===== src/rtl/sha256_msg_padder.sv =====
// ---------------------------------------------------------------------------
// sha256_msg_padder
//
// Streaming SHA-256 message padder. Accepts the message one byte per cycle
// and emits big-endian 32-bit schedule words, 16 per 512-bit block, with the
// 0x80 marker, zero fill and 64-bit big-endian bit length already appended.
//
// Ports
//   clk, rst_n      : clock (rising edge), asynchronous active-low reset
//   in_data/valid   : message byte and its valid strobe
//   in_last         : qualifies the final message byte (with in_valid)
//   in_empty        : one-cycle request to hash a zero-length message (IDLE)
//   in_ready        : byte is accepted this cycle
//   out_word/valid  : schedule word (first byte in [31:24]) and valid
//   out_ready       : consumer accepts the word
//   out_blk_last    : word 15 of a block
//   out_msg_last    : word 15 of the final block
//   busy            : a message is in progress
// ---------------------------------------------------------------------------
module sha256_msg_padder #(
  parameter int CNT_W = 32
) (
  input  logic        clk,
  input  logic        rst_n,
  input  logic [7:0]  in_data,
  input  logic        in_valid,
  input  logic        in_last,
  input  logic        in_empty,
  output logic        in_ready,
  output logic [31:0] out_word,
  output logic        out_valid,
  input  logic        out_ready,
  output logic        out_blk_last,
  output logic        out_msg_last,
  output logic        busy
);

  typedef enum logic [2:0] {
    S_IDLE,
    S_DATA,
    S_PAD80,
    S_ZERO,
    S_LEN
  } state_t;

  state_t             state_q, state_d;
  logic [5:0]         pos_q, pos_d;
  logic [CNT_W-1:0]   cnt_q, cnt_d;
  logic [2:0]         len_idx_q, len_idx_d;
  logic [23:0]        asm_q, asm_d;
  logic [31:0]        out_word_q, out_word_d;
  logic               out_valid_q, out_valid_d;
  logic               out_blk_last_q, out_blk_last_d;
  logic               out_msg_last_q, out_msg_last_d;
  logic               run_q, run_d;

  logic               stall;
  logic               accepting;
  logic               take;
  logic               step;
  logic [7:0]         byte_v;

  // Length byte idx (0 = most significant) of the 64-bit field {0, cnt, 3'b0}.
  function automatic logic [7:0] len_byte(input logic [CNT_W-1:0] cnt,
                                          input logic [2:0]       idx);
    logic [63:0] bits;
    bits = 64'({cnt, 3'b000});
    bits = bits << (8 * idx);
    return bits[63:56];
  endfunction

  always_comb begin
    stall     = out_valid_q && !out_ready;
    accepting = (state_q == S_IDLE || state_q == S_DATA) && run_q && !stall;
    take      = in_valid && accepting;

    state_d        = state_q;
    pos_d          = pos_q;
    cnt_d          = cnt_q;
    len_idx_d      = len_idx_q;
    asm_d          = asm_q;
    out_word_d     = out_word_q;
    out_valid_d    = out_valid_q;
    out_blk_last_d = out_blk_last_q;
    out_msg_last_d = out_msg_last_q;
    run_d          = 1'b1;
    step           = 1'b0;
    byte_v         = 8'h00;

    // A pending unaccepted word freezes the whole engine.
    if (!stall) begin
      case (state_q)
        S_IDLE, S_DATA: begin
          if (take) begin
            step    = 1'b1;
            byte_v  = in_data;
            cnt_d   = cnt_q + 1'b1;
            state_d = in_last ? S_PAD80 : S_DATA;
          end else if (state_q == S_IDLE && in_empty && run_q) begin
            state_d = S_PAD80;
            cnt_d   = '0;
          end
        end
        S_PAD80: begin
          step    = 1'b1;
          byte_v  = 8'h80;
          // Landing on position 56 means the length fits right away.
          state_d = (pos_q == 6'd55) ? S_LEN : S_ZERO;
        end
        S_ZERO: begin
          step   = 1'b1;
          byte_v = 8'h00;
          if (pos_q == 6'd55) state_d = S_LEN;
        end
        S_LEN: begin
          step      = 1'b1;
          byte_v    = len_byte(cnt_q, len_idx_q);
          len_idx_d = len_idx_q + 3'd1;
          if (len_idx_q == 3'd7) begin
            state_d = S_IDLE;
            cnt_d   = '0;
          end
        end
        default: state_d = S_IDLE;
      endcase

      // Not stalled: any previous word has been consumed (or none was held).
      out_valid_d    = 1'b0;
      out_blk_last_d = 1'b0;
      out_msg_last_d = 1'b0;

      if (step) begin
        pos_d = pos_q + 6'd1;
        asm_d = {asm_q[15:0], byte_v};
        if (pos_q[1:0] == 2'd3) begin
          out_word_d     = {asm_q, byte_v};
          out_valid_d    = 1'b1;
          out_blk_last_d = (pos_q == 6'd63);
          out_msg_last_d = (pos_q == 6'd63) && (state_q == S_LEN);
        end
      end
    end
  end

  always_ff @(posedge clk or negedge rst_n) begin
    if (!rst_n) begin
      state_q        <= S_IDLE;
      pos_q          <= '0;
      cnt_q          <= '0;
      len_idx_q      <= '0;
      asm_q          <= '0;
      out_word_q     <= '0;
      out_valid_q    <= 1'b0;
      out_blk_last_q <= 1'b0;
      out_msg_last_q <= 1'b0;
      run_q          <= 1'b0;
    end else begin
      state_q        <= state_d;
      pos_q          <= pos_d;
      cnt_q          <= cnt_d;
      len_idx_q      <= len_idx_d;
      asm_q          <= asm_d;
      out_word_q     <= out_word_d;
      out_valid_q    <= out_valid_d;
      out_blk_last_q <= out_blk_last_d;
      out_msg_last_q <= out_msg_last_d;
      run_q          <= run_d;
    end
  end

  assign in_ready     = accepting;
  assign out_word     = out_word_q;
  assign out_valid    = out_valid_q;
  assign out_blk_last = out_blk_last_q;
  assign out_msg_last = out_msg_last_q;
  assign busy         = (state_q != S_IDLE);

endmodule


===== config.mk =====
export PLATFORM = ihp-sg13g2
export DESIGN_NAME = sha256_msg_padder
export DESIGN_NICKNAME = d
export VERILOG_FILES = /design/src/rtl/sha256_msg_padder.sv
export SDC_FILE = /design/constraint.sdc
export NUM_CORES = 1
export LEC_CHECK = 0
export ABC_AREA = 1
export BUFFER_PORTS_ARGS = -buffer_cell sg13g2_buf_4
export CORE_ASPECT_RATIO = 0.7
export CORE_UTILIZATION = 30
export CTS_BUF_LIST = sg13g2_buf_8
export CTS_CLUSTER_DIAMETER = 30
export DETAILED_ROUTE_END_ITERATION = 10
export PLACE_DENSITY = 0.51
export SYNTH_ARGS = -nofsm -noshare
export SYNTH_HDL_FRONTEND = slang
export SYNTH_SLANG_ARGS = --single-unit

===== constraint.sdc =====
create_clock -name clk -period 2.2 [get_ports clk]
set_input_delay 0.22 -clock clk [delete_from_list [all_inputs] [get_ports clk]]
set_output_delay 0.22 -clock clk [all_outputs]
set_load 0.02 [all_outputs]

==> results of run 1 <==
## cell families (layout without fill, tap and decap cells)
group | Yosys count | in the layout | share of synthesized area
buffers and inverters | 100 | 206 | 0.0671
DFF | 104 | 104 | 0.587
xor gates and xnor gates | 6 | 6 | 0.0100
and+or+nand+nor | 204 | 204 | 0.191
other | 1 | 1 | 0.000836
AOI/OAI and AO/OA | 118 | 118 | 0.128
muxes | 8 | 8 | 0.0167
## Yosys cell counts, drive strengths merged
cell type	number	share of area
nand2	109	0.093
dfrbpq	104	0.59
inv	82	0.052
o21ai	82	0.086
nor2	33	0.028
nand3	29	0.030
a21oi	22	0.024
buf	18	0.015
nor3	17	0.020
a22oi	12	0.015
mux2	8	0.017
nor2b	6	0.0067
nand4	5	0.0063
xnor2	5	0.0084
a221oi	2	0.0033
nand2b	2	0.0021
and2	1	0.0010
and3	1	0.0015
nor4	1	0.0013
tiehi	1	0.00084
xor2	1	0.0017
## through the flow
| stage | power (mW) | util |
|---|---|---|
| CTS | 5.70 | 0.355 |
| global placement | 4.63 | 0.339 |
| global route | 5.92 | 0.355 |
| detailed placement | 4.65 | 0.339 |
| finish | 5.64 | 0.355 |
| floorplan | 4.04 | - |
## worst max-delay path: stages (launching register included)
cell	delay [ps]
dfrbpq_1	190
nor2_1	170
and3_1	200
nand2_2	140
nand3_1	100
nand2_2	100
a21oi_2	160
inv_2	120
nor3_1	150
nand2_1	80
inv_1	70
nand2_1	70
nor2b_1	90
nor2_1	50
nor3_1	80
## power groups by stage
stage                     logic (mW)  clock network, mW  registers, mW
after floorplan                0.624                  0           3.42
after global placement          1.30                  0           3.34
after detailed placement        1.31                  0           3.34
after CTS                       1.31               1.07           3.32
after global routing            1.44               1.14           3.35
final                           1.28               1.05           3.31
## sequential cells by signal (all words and copies together) (netlist names)
register and cells:
run_q 1, out_valid 1, out_word 32, asm_q 24
state_q 3, out_msg_last 1, out_blk_last 1, cnt_q 32
len_idx_q 3, pos_q 6
## area by class of cell
class	count	area (sq um)	share of cell area
clock inverter	8	43.5	0.00432
clock buffer	17	401	0.0398
multi-input combinational	336	3000	0.298
timing repair buffer	99	1090	0.108
sequential	104	5090	0.505
tie	1	7.26	0.000720
inverter	82	448	0.0445
## worst max-delay path by stage
stage / from / end / slack [ps] / cells past startpoint
final: state_q[2] / cnt_q[12] / 280 / 14
after global routing: cnt_q[3] / cnt_q[20] / 10 / 18
after CTS: out_valid / cnt_q[12] / 270 / 15
after detailed placement: out_ready / asm_q[14] / 250 / 13
after global placement: out_ready / cnt_q[12] / 210 / 16
after floorplan: cnt_q[3] / cnt_q[31] / 510 / 13
## timing repair
action,CTS,global route
hold buffers,0,0
gates resized for setup,0,1
setup buffers,0,1
setup endpoints to repair,0,1
## routing by layer
layer | global-route usage | up-vias | routed length (um)
Metal5 | 0 | - | 6
Metal4 | 0 | 4 | 227
Metal3 | 0.100 | 47 | 8530
Metal2 | 0.120 | 1752 | 7870
Metal1 | - | 2050 | -
==> metrics.txt, run 1 <==
outcome=finished with violations; failing checks=max-fanout violations; Crit Path Max Fanout=7; vias in the first global route=4096; Yosys Warn Count=1; R2R Path Start=state_q[2]; worst hold path type=in -> async; CP startpoint kind=register; R2R setup slack=280 ps; pin count of the biggest net entering global routing=17; vias per cell=5.96; DRC=0; Reg2Reg Depth=14; Top-Level Pins=~50; DR iter-0 viols=roughly 160; Area Overhead vs Synth=16.1%; most common cell after layout, fill and taps aside=nand2_1; skew final=between 3 and 4 ps; H-Tree Depth=4; final net count=around 660; net load switching power=between 1 and 1.5 mW; Seq/Total Area, Yosys=0.587; final setup margin=283 ps; Root Driver=buf_8; reg2reg end=cnt_q[12]; clock sinks=between 100 and 150; Setup Viol. Count Final=0; commonest non-fill, non-tap cells in the layout=nand2_1, dfrbpq_1, inv_1, o21ai_1, buf_4; initial antenna violation count=0; port bufs=50; synthesis-stage register bit count=between 100 and 150; Final min period=1920 ps; Synth Cell Area=about 8700 sq um; Post-Route Setup TNS=0 ps; Pwr Density=560 nW/um^2; dpl ws=roughly 250 ps; Tap Cells=0; via count=3853; DRT antenna net count=0; Clock Tree Buf Depth=2; CORE AREA=roughly 28000 sq um; Area after DPL=between 9000 and 10000 sq um; fraction of layout cells with a size suffix above 1=0.127; Clk pwr share=0.185; path type of the worst setup path=reg -> reg; max-fanout violation count=1; Final Cell Area=about 10000 sq um; Fin Hold WS=approximately 200 ps; Post-DP HPWL=13200 um; Vert. Die Dim=between 150 and 200 um; Num CTS Buffers=17; DRT Pass-1 Iters=6; row cnt=37; RSZ-0062 raised after global routing=false; # diodes=0; GRT Util Overall=0.0548; fillers=roughly 1800; Req. time, crit path=between 2000 and 2500 ps; Avg WL per Cell=25.7 um; Clock Latency Late Sink=between 200 and 250 ps; CTS clk-pin slew, worst paths=40 ps; Leakage=1190 nW; Max-Cap Viols=0; first-pass GRT wire length=approximately 27000 um; Worst IR Drop VDD=between 4 and 5 mV; Switching Fraction=0.249; Crit. End Element=register; Logic pwr share=0.228; Initial Utilization=0.306; Post-Route WL=roughly 17000 um; fmax=around 520 MHz; Syn Nets=555; mean post-synth cell area=about 16 sq um; fin cells=between 600 and 700; Die X=between 200 and 250 um; total gr overflow=0; max-slew headroom at the worst pin=0.835; full die area=42300 sq um; Synth Instances=about 540; Yosys cell types=28; worst slew pin tran=413 ps; GPL Wtd Cong=between 0.4 and 0.5; CTS tree=built; final worst path period share=0.871; Seq pwr share=0.587; Slew Limit Fails=0; P_int=roughly 4.2 mW; Worst EP arrival=2010 ps; endpoints failing hold=0; Cells after DPL=between 600 and 700
Note: power is estimated with default switching activity, not from simulation.
==> run 2: changes to the inputs <==
--- a/config.mk
+++ b/config.mk
@@ -13,6 +13,7 @@
 export CTS_CLUSTER_DIAMETER = 30
 export DETAILED_ROUTE_END_ITERATION = 10
 export PLACE_DENSITY = 0.51
+export SLEW_MARGIN = 30
 export SYNTH_ARGS = -nofsm -noshare
 export SYNTH_HDL_FRONTEND = slang
 export SYNTH_SLANG_ARGS = --single-unit
==> constraint.sdc (replaced) <==
create_clock -name clk -period 2.5 [get_ports clk]
set_input_delay 0.25 -clock clk [delete_from_list [all_inputs] [get_ports clk]]
set_output_delay 0.25 -clock clk [all_outputs]
set_load 0.02 [all_outputs]
==> run 2 against run 1 <==
Effect of this change: the flow still finishes with violations (max-fanout violations); largest cell class unchanged; flip-flop and latch count unchanged; clock skew is essentially flat; routed wire length is 1.4% higher; sequential share of layout area increased by 0.21 points; worst setup slack improved by 110 ps; critical endpoint unchanged; utilization shrank 0.15 points; critical path depth unchanged; total power decreased by 12%; register-to-register slack better by 110 ps.
==> metrics.txt, run 2 (same netlist as run 1, synthesis figures left out) <==
outcome=finished with violations; failing checks=max-fanout violations; Die X=238 um; Leakage=approximately 1200 nW; DRC=0; commonest non-fill, non-tap cells in the layout=nand2_1, dfrbpq_1, inv_1, o21ai_1, buf_4; Crit. End Element=register; GRT Util Overall=0.0556; RSZ-0062 raised after global routing=false; Top-Level Pins=around 50; post-CTS setup buffers=0; initial antenna violation count=0; Tap Cells=0; Initial Utilization=0.306; # hold bufs at CTS=0; Fin Hold WS=between 200 and 250 ps; Area after DPL=between 9000 and 10000 sq um; Post-Route WL=around 17000 um; CTS tree=built; vias per cell=5.97; Crit Path Max Fanout=8; endpoints failing hold=0; Clock Tree Buf Depth=2; Post-DP HPWL=between 10000 and 15000 um; Pwr Density=~490 nW/um^2; Post-Route Setup TNS=0 ps; final worst path period share=0.844; CORE AREA=28400 sq um; final net count=~650; H-Tree Depth=4; Num CTS Buffers=17; vias in the first global route=4154; total gr overflow=0; Slew Limit Fails=0; DRT antenna net count=0; first-pass GRT wire length=approximately 27000 um; Avg WL per Cell=between 20 and 30 um; Worst IR Drop VDD=~5.4 mV; worst hold path type=in -> async; Area Overhead vs Synth=15.6%; row cnt=37; via count=3825; Final min period=around 2100 ps; CTS clk-pin slew, worst paths=approximately 30 ps; Vert. Die Dim=177 um; Max-Cap Viols=0; full die area=approximately 42000 sq um; Setup Viol. Count Final=0; most common cell after layout, fill and taps aside=nand2_1; fraction of layout cells with a size suffix above 1=0.126; # diodes=0; skew final=~4.4 ps; Worst EP arrival=~2200 ps; worst slew pin tran=~400 ps; max-fanout violation count=1; max-slew headroom at the worst pin=0.841; DRT Pass-1 Iters=7; path type of the worst setup path=reg -> reg; CP startpoint kind=register; DR iter-0 viols=129; GPL Wtd Cong=0.493; Final Cell Area=10000 sq um; port bufs=50; Clock Latency Late Sink=230 ps; cts repair resizes=0; Reg2Reg Depth=14; Root Driver=buf_8; fmax=between 400 and 500 MHz; clock sinks=104; Final Power=4.96 mW; pin count of the biggest net entering global routing=17; Req. time, crit path=~2600 ps
run 2: cell types whose count changed in the layout (fill, tap and decap cells not counted):
cell | before | now
nor2_2 | 3 | 2
nor2_1 | 30 | 31
buf_4 | 50 | 51
buf_2 | 2 | 1
buf_1 | 47 | 41
run 2: worst max-delay path, cell delays in order, from the launching register on:
cell	delay [ps]
dfrbpq_1	270
nand2_1	120
inv_1	190
nand2_1	110
a21oi_1	140
nand2_2	110
a21oi_2	170
inv_2	120
nor3_1	240
nand2_1	90
inv_1	80
nand2_1	80
nor2b_1	100
nor2_1	60
nor3_1	90
run 2: path summary, 6_finish.rpt:
check                                   to  slack (ps)         start
worst max register to register   cnt_q[12]         390  len_idx_q[0]
worst min register to register    pos_q[2]         280      pos_q[2]
min in group clk                state_q[0]         250       in_last
max in group asynchronous        asm_q[21]        1560         rst_n
worst min-delay path             cnt_q[22]         250         rst_n
worst max-delay path             cnt_q[12]         390  len_idx_q[0]
run 2: through the flow:
stage | setup slack [ps] | std cells | utilization
after floorplan | 811 | 541 | -
after global placement | 408 | 616 | 0.338
after detailed placement | 384 | 616 | 0.338
after CTS | 432 | 641 | 0.353
after global routing | 180 | 641 | 0.353
final | 389 | 641 | 0.353
run 2: final cells by class:
cell class,instances,area [sq um]
Clock inverter,8,43.5
Timing Repair Buffer,93,1050
Multi-Input combinational cell,336,3000
Inverter,82,448
Fill cell,1850,18400
Tie cell,1,7.26
Sequential cell,104,5090
Clock buffer,17,401
run 2: metal layers:
layer | track usage | part of all wire | vias up | routed length, um
Metal1 | - | - | 2040 | -
Metal2 | 0.121 | 0.48 | 1754 | 8020
Metal3 | 0.103 | 0.52 | 31 | 8700
Metal4 | 0 | 0.0083 | 0 | 140
Metal5 | 0 | 0 | - | 0
run 2: report_power, final:
part	switching (mW)	internal [mW]
sequential	0.143	2.77
clock	0.405	0.506
combinational	0.685	0.445
==> run 3: changes to the inputs <==
--- a/config.mk
+++ b/config.mk
@@ -12,7 +12,7 @@
 export CTS_BUF_LIST = sg13g2_buf_8
 export CTS_CLUSTER_DIAMETER = 30
 export DETAILED_ROUTE_END_ITERATION = 10
-export PLACE_DENSITY = 0.51
+export PLACE_DENSITY = 0.53
 export SLEW_MARGIN = 30
 export SYNTH_ARGS = -nofsm -noshare
 export SYNTH_HDL_FRONTEND = slang
==> constraint.sdc (replaced) <==
create_clock -name clk -period 1.7 [get_ports clk]
set_input_delay 0.17 -clock clk [delete_from_list [all_inputs] [get_ports clk]]
set_output_delay 0.17 -clock clk [all_outputs]
set_load 0.02 [all_outputs]
==> run 3 against run 2 <==
Effect of this change: the flow finishes with violations (max-fanout violations, negative setup slack); clock skew down 0.56 ps; first-iteration DRC count up 26%; worst setup slack worse by 520 ps; via count up 7.1%; critical path type unchanged; largest power group unchanged.
==> metrics.txt, run 3 (same netlist as run 1, synthesis figures left out) <==
failing checks=max-fanout violations, negative setup slack; Avg WL per Cell=roughly 24 um; fin cells=around 700; fraction of layout cells with a size suffix above 1=0.146; Post-Route WL=between 15000 and 20000 um; Pwr Density=about 690 nW/um^2; clock sinks=~100; worst path bufs/invs=16; Worst IR Drop VDD=13.8 mV; # hold bufs at CTS=0; Top-Level Pins=slightly above 50; DRT antenna net count=0; Crit. End Element=register; RSZ-0062 raised after global routing=true; via count=around 4100; P_int=~5.6 mW; Clk pwr share=0.181; Setup Viol. Count Final=7; H-Tree Depth=4; port bufs=50; R2R Path Start=cnt_q[2]; Req. time, crit path=1810 ps; Area after DPL=~10000 sq um; Cells after DPL=roughly 670; max-fanout violation count=1; final net count=728; final setup margin=-130 ps; net load switching power=1.86 mW; vias per cell=approximately 5.7; Max stage delay on crit path=~180 ps; final worst path period share=1.08; Clock Latency Late Sink=roughly 230 ps; reg2reg end=asm_q[5]; Die X=roughly 240 um; skew final=~3.8 ps; Max-Cap Viols=0; Clock Tree Buf Depth=2; Vert. Die Dim=between 150 and 200 um; worst hold path type=in -> async; Worst EP arrival=around 1900 ps; initial antenna violation count=0; CORE AREA=28400 sq um; Tap Cells=0; Final Cell Area=roughly 11000 sq um; row cnt=37; slowest cell on the critical path=dfrbpq_1; CTS clk-pin slew, worst paths=30 ps; full die area=between 40000 and 50000 sq um; crit-path cells=buf_1 -> buf_1 -> buf_1 -> buf_1 -> buf_1 -> buf_1 -> buf_1 -> buf_1 -> buf_1 -> buf_1 -> buf_1 -> buf_1 -> buf_1 -> buf_1 -> buf_1 -> buf_2 -> a22oi_1 -> nand2_1 -> a22oi_1 -> o21ai_1; CTS tree=built; outcome=finished with violations; GRT Util Overall=0.0545; endpoints failing hold=0; DRC=0; Crit Path Max Fanout=3; Num CTS Buffers=17; max-slew headroom at the worst pin=0.882; first-pass GRT wire length=~27000 um; Initial Utilization=0.306; DR iter-0 viols=162; R2R setup slack=-130 ps; DRT Pass-1 Iters=4; path type of the worst setup path=reg -> reg; Seq pwr share=0.575; Slew Limit Fails=0; Area Overhead vs Synth=23.5%; GPL Wtd Cong=0.487; Logic pwr share=0.244; total gr overflow=0; Post-Route Setup TNS=-473 ps; cell mode on critical path=buf_1; Final min period=1830 ps; worst slew pin tran=roughly 300 ps; # diodes=0; CP startpoint kind=register; vias in the first global route=~4200; Reg2Reg Depth=20; Fin Hold WS=between 100 and 150 ps; Switching Fraction=0.250; most common cell after layout, fill and taps aside=buf_1; CP delay by family, top=buffers and inverters; fmax=546 MHz; Root Driver=buf_8; pin count of the biggest net entering global routing=17; Leakage=1150 nW; Post-DP HPWL=about 13000 um; commonest non-fill, non-tap cells in the layout=buf_1, nand2_1, dfrbpq_1, inv_1, o21ai_1
## run 3: cell type report
class	instances	area, sq um
clock inverter	8	43.5
timing repair buffer	172	1690
multi-input combinational	336	3030
clock buffer	17	401
tie	1	7.26
inverter	82	455
fill	1842	17700
sequential	104	5100
## run 3: how the worst max path moves through the flow
stage	start	endpoint	slack, ps	depth (start not counted)
after floorplan	cnt_q[3]	cnt_q[31]	10	13
after global placement	cnt_q[0]	cnt_q[31]	50	14
after detailed placement	cnt_q[3]	cnt_q[31]	-20	14
after CTS	cnt_q[3]	cnt_q[31]	-40	14
after global routing	cnt_q[2]	asm_q[5]	-240	20
final	cnt_q[2]	asm_q[5]	-130	20
## run 3: routing by layer
layer | global-route usage | routed length [um] | part of all wire
Metal2 | 0.122 | 8700 | 0.50
Metal3 | 0.0981 | 8410 | 0.49
Metal4 | 0 | 152 | 0.0088
Metal5 | 0 | 3 | 0.00017
## run 3: per-stage QoR
step	util	setup slack (ps)	power [mW]
6_report	0.378	-130	7.43
3_3_place_gp	0.352	45.6	6.06
5_1_grt	0.378	-238	7.79
4_1_cts	0.369	-37.3	7.44
2_1_floorplan	-	10.6	5.23
3_5_place_dp	0.353	-22.4	6.09
## run 3: worst register-to-register path, stage delays in order, from the launching register on
cell and delay, ps:
dfrbpq_1 180, buf_1 70, buf_1 70, buf_1 70, buf_1 80, buf_1 60
buf_1 60, buf_1 70, buf_1 70, buf_1 70, buf_1 80, buf_1 70
buf_1 60, buf_1 60, buf_1 70, buf_1 70, buf_2 80, a22oi_1 100
nand2_1 90, a22oi_1 150, o21ai_1 80
## run 3: power by group through the flow
stage                     Sequential, mW  Clock (mW)  Combinational (mW)
after detailed placement            4.31           0                1.78
after global placement              4.30           0                1.76
after CTS                           4.28        1.38                1.79
after global routing                4.31        1.47                2.01
final                               4.27        1.35                1.81
after floorplan                     4.42           0               0.807
## run 3: what timing repair did
item	CTS	global route
gates resized for setup	1	16
pin swaps	0	9
setup buffers	1	27
setup endpoints to repair	4	17
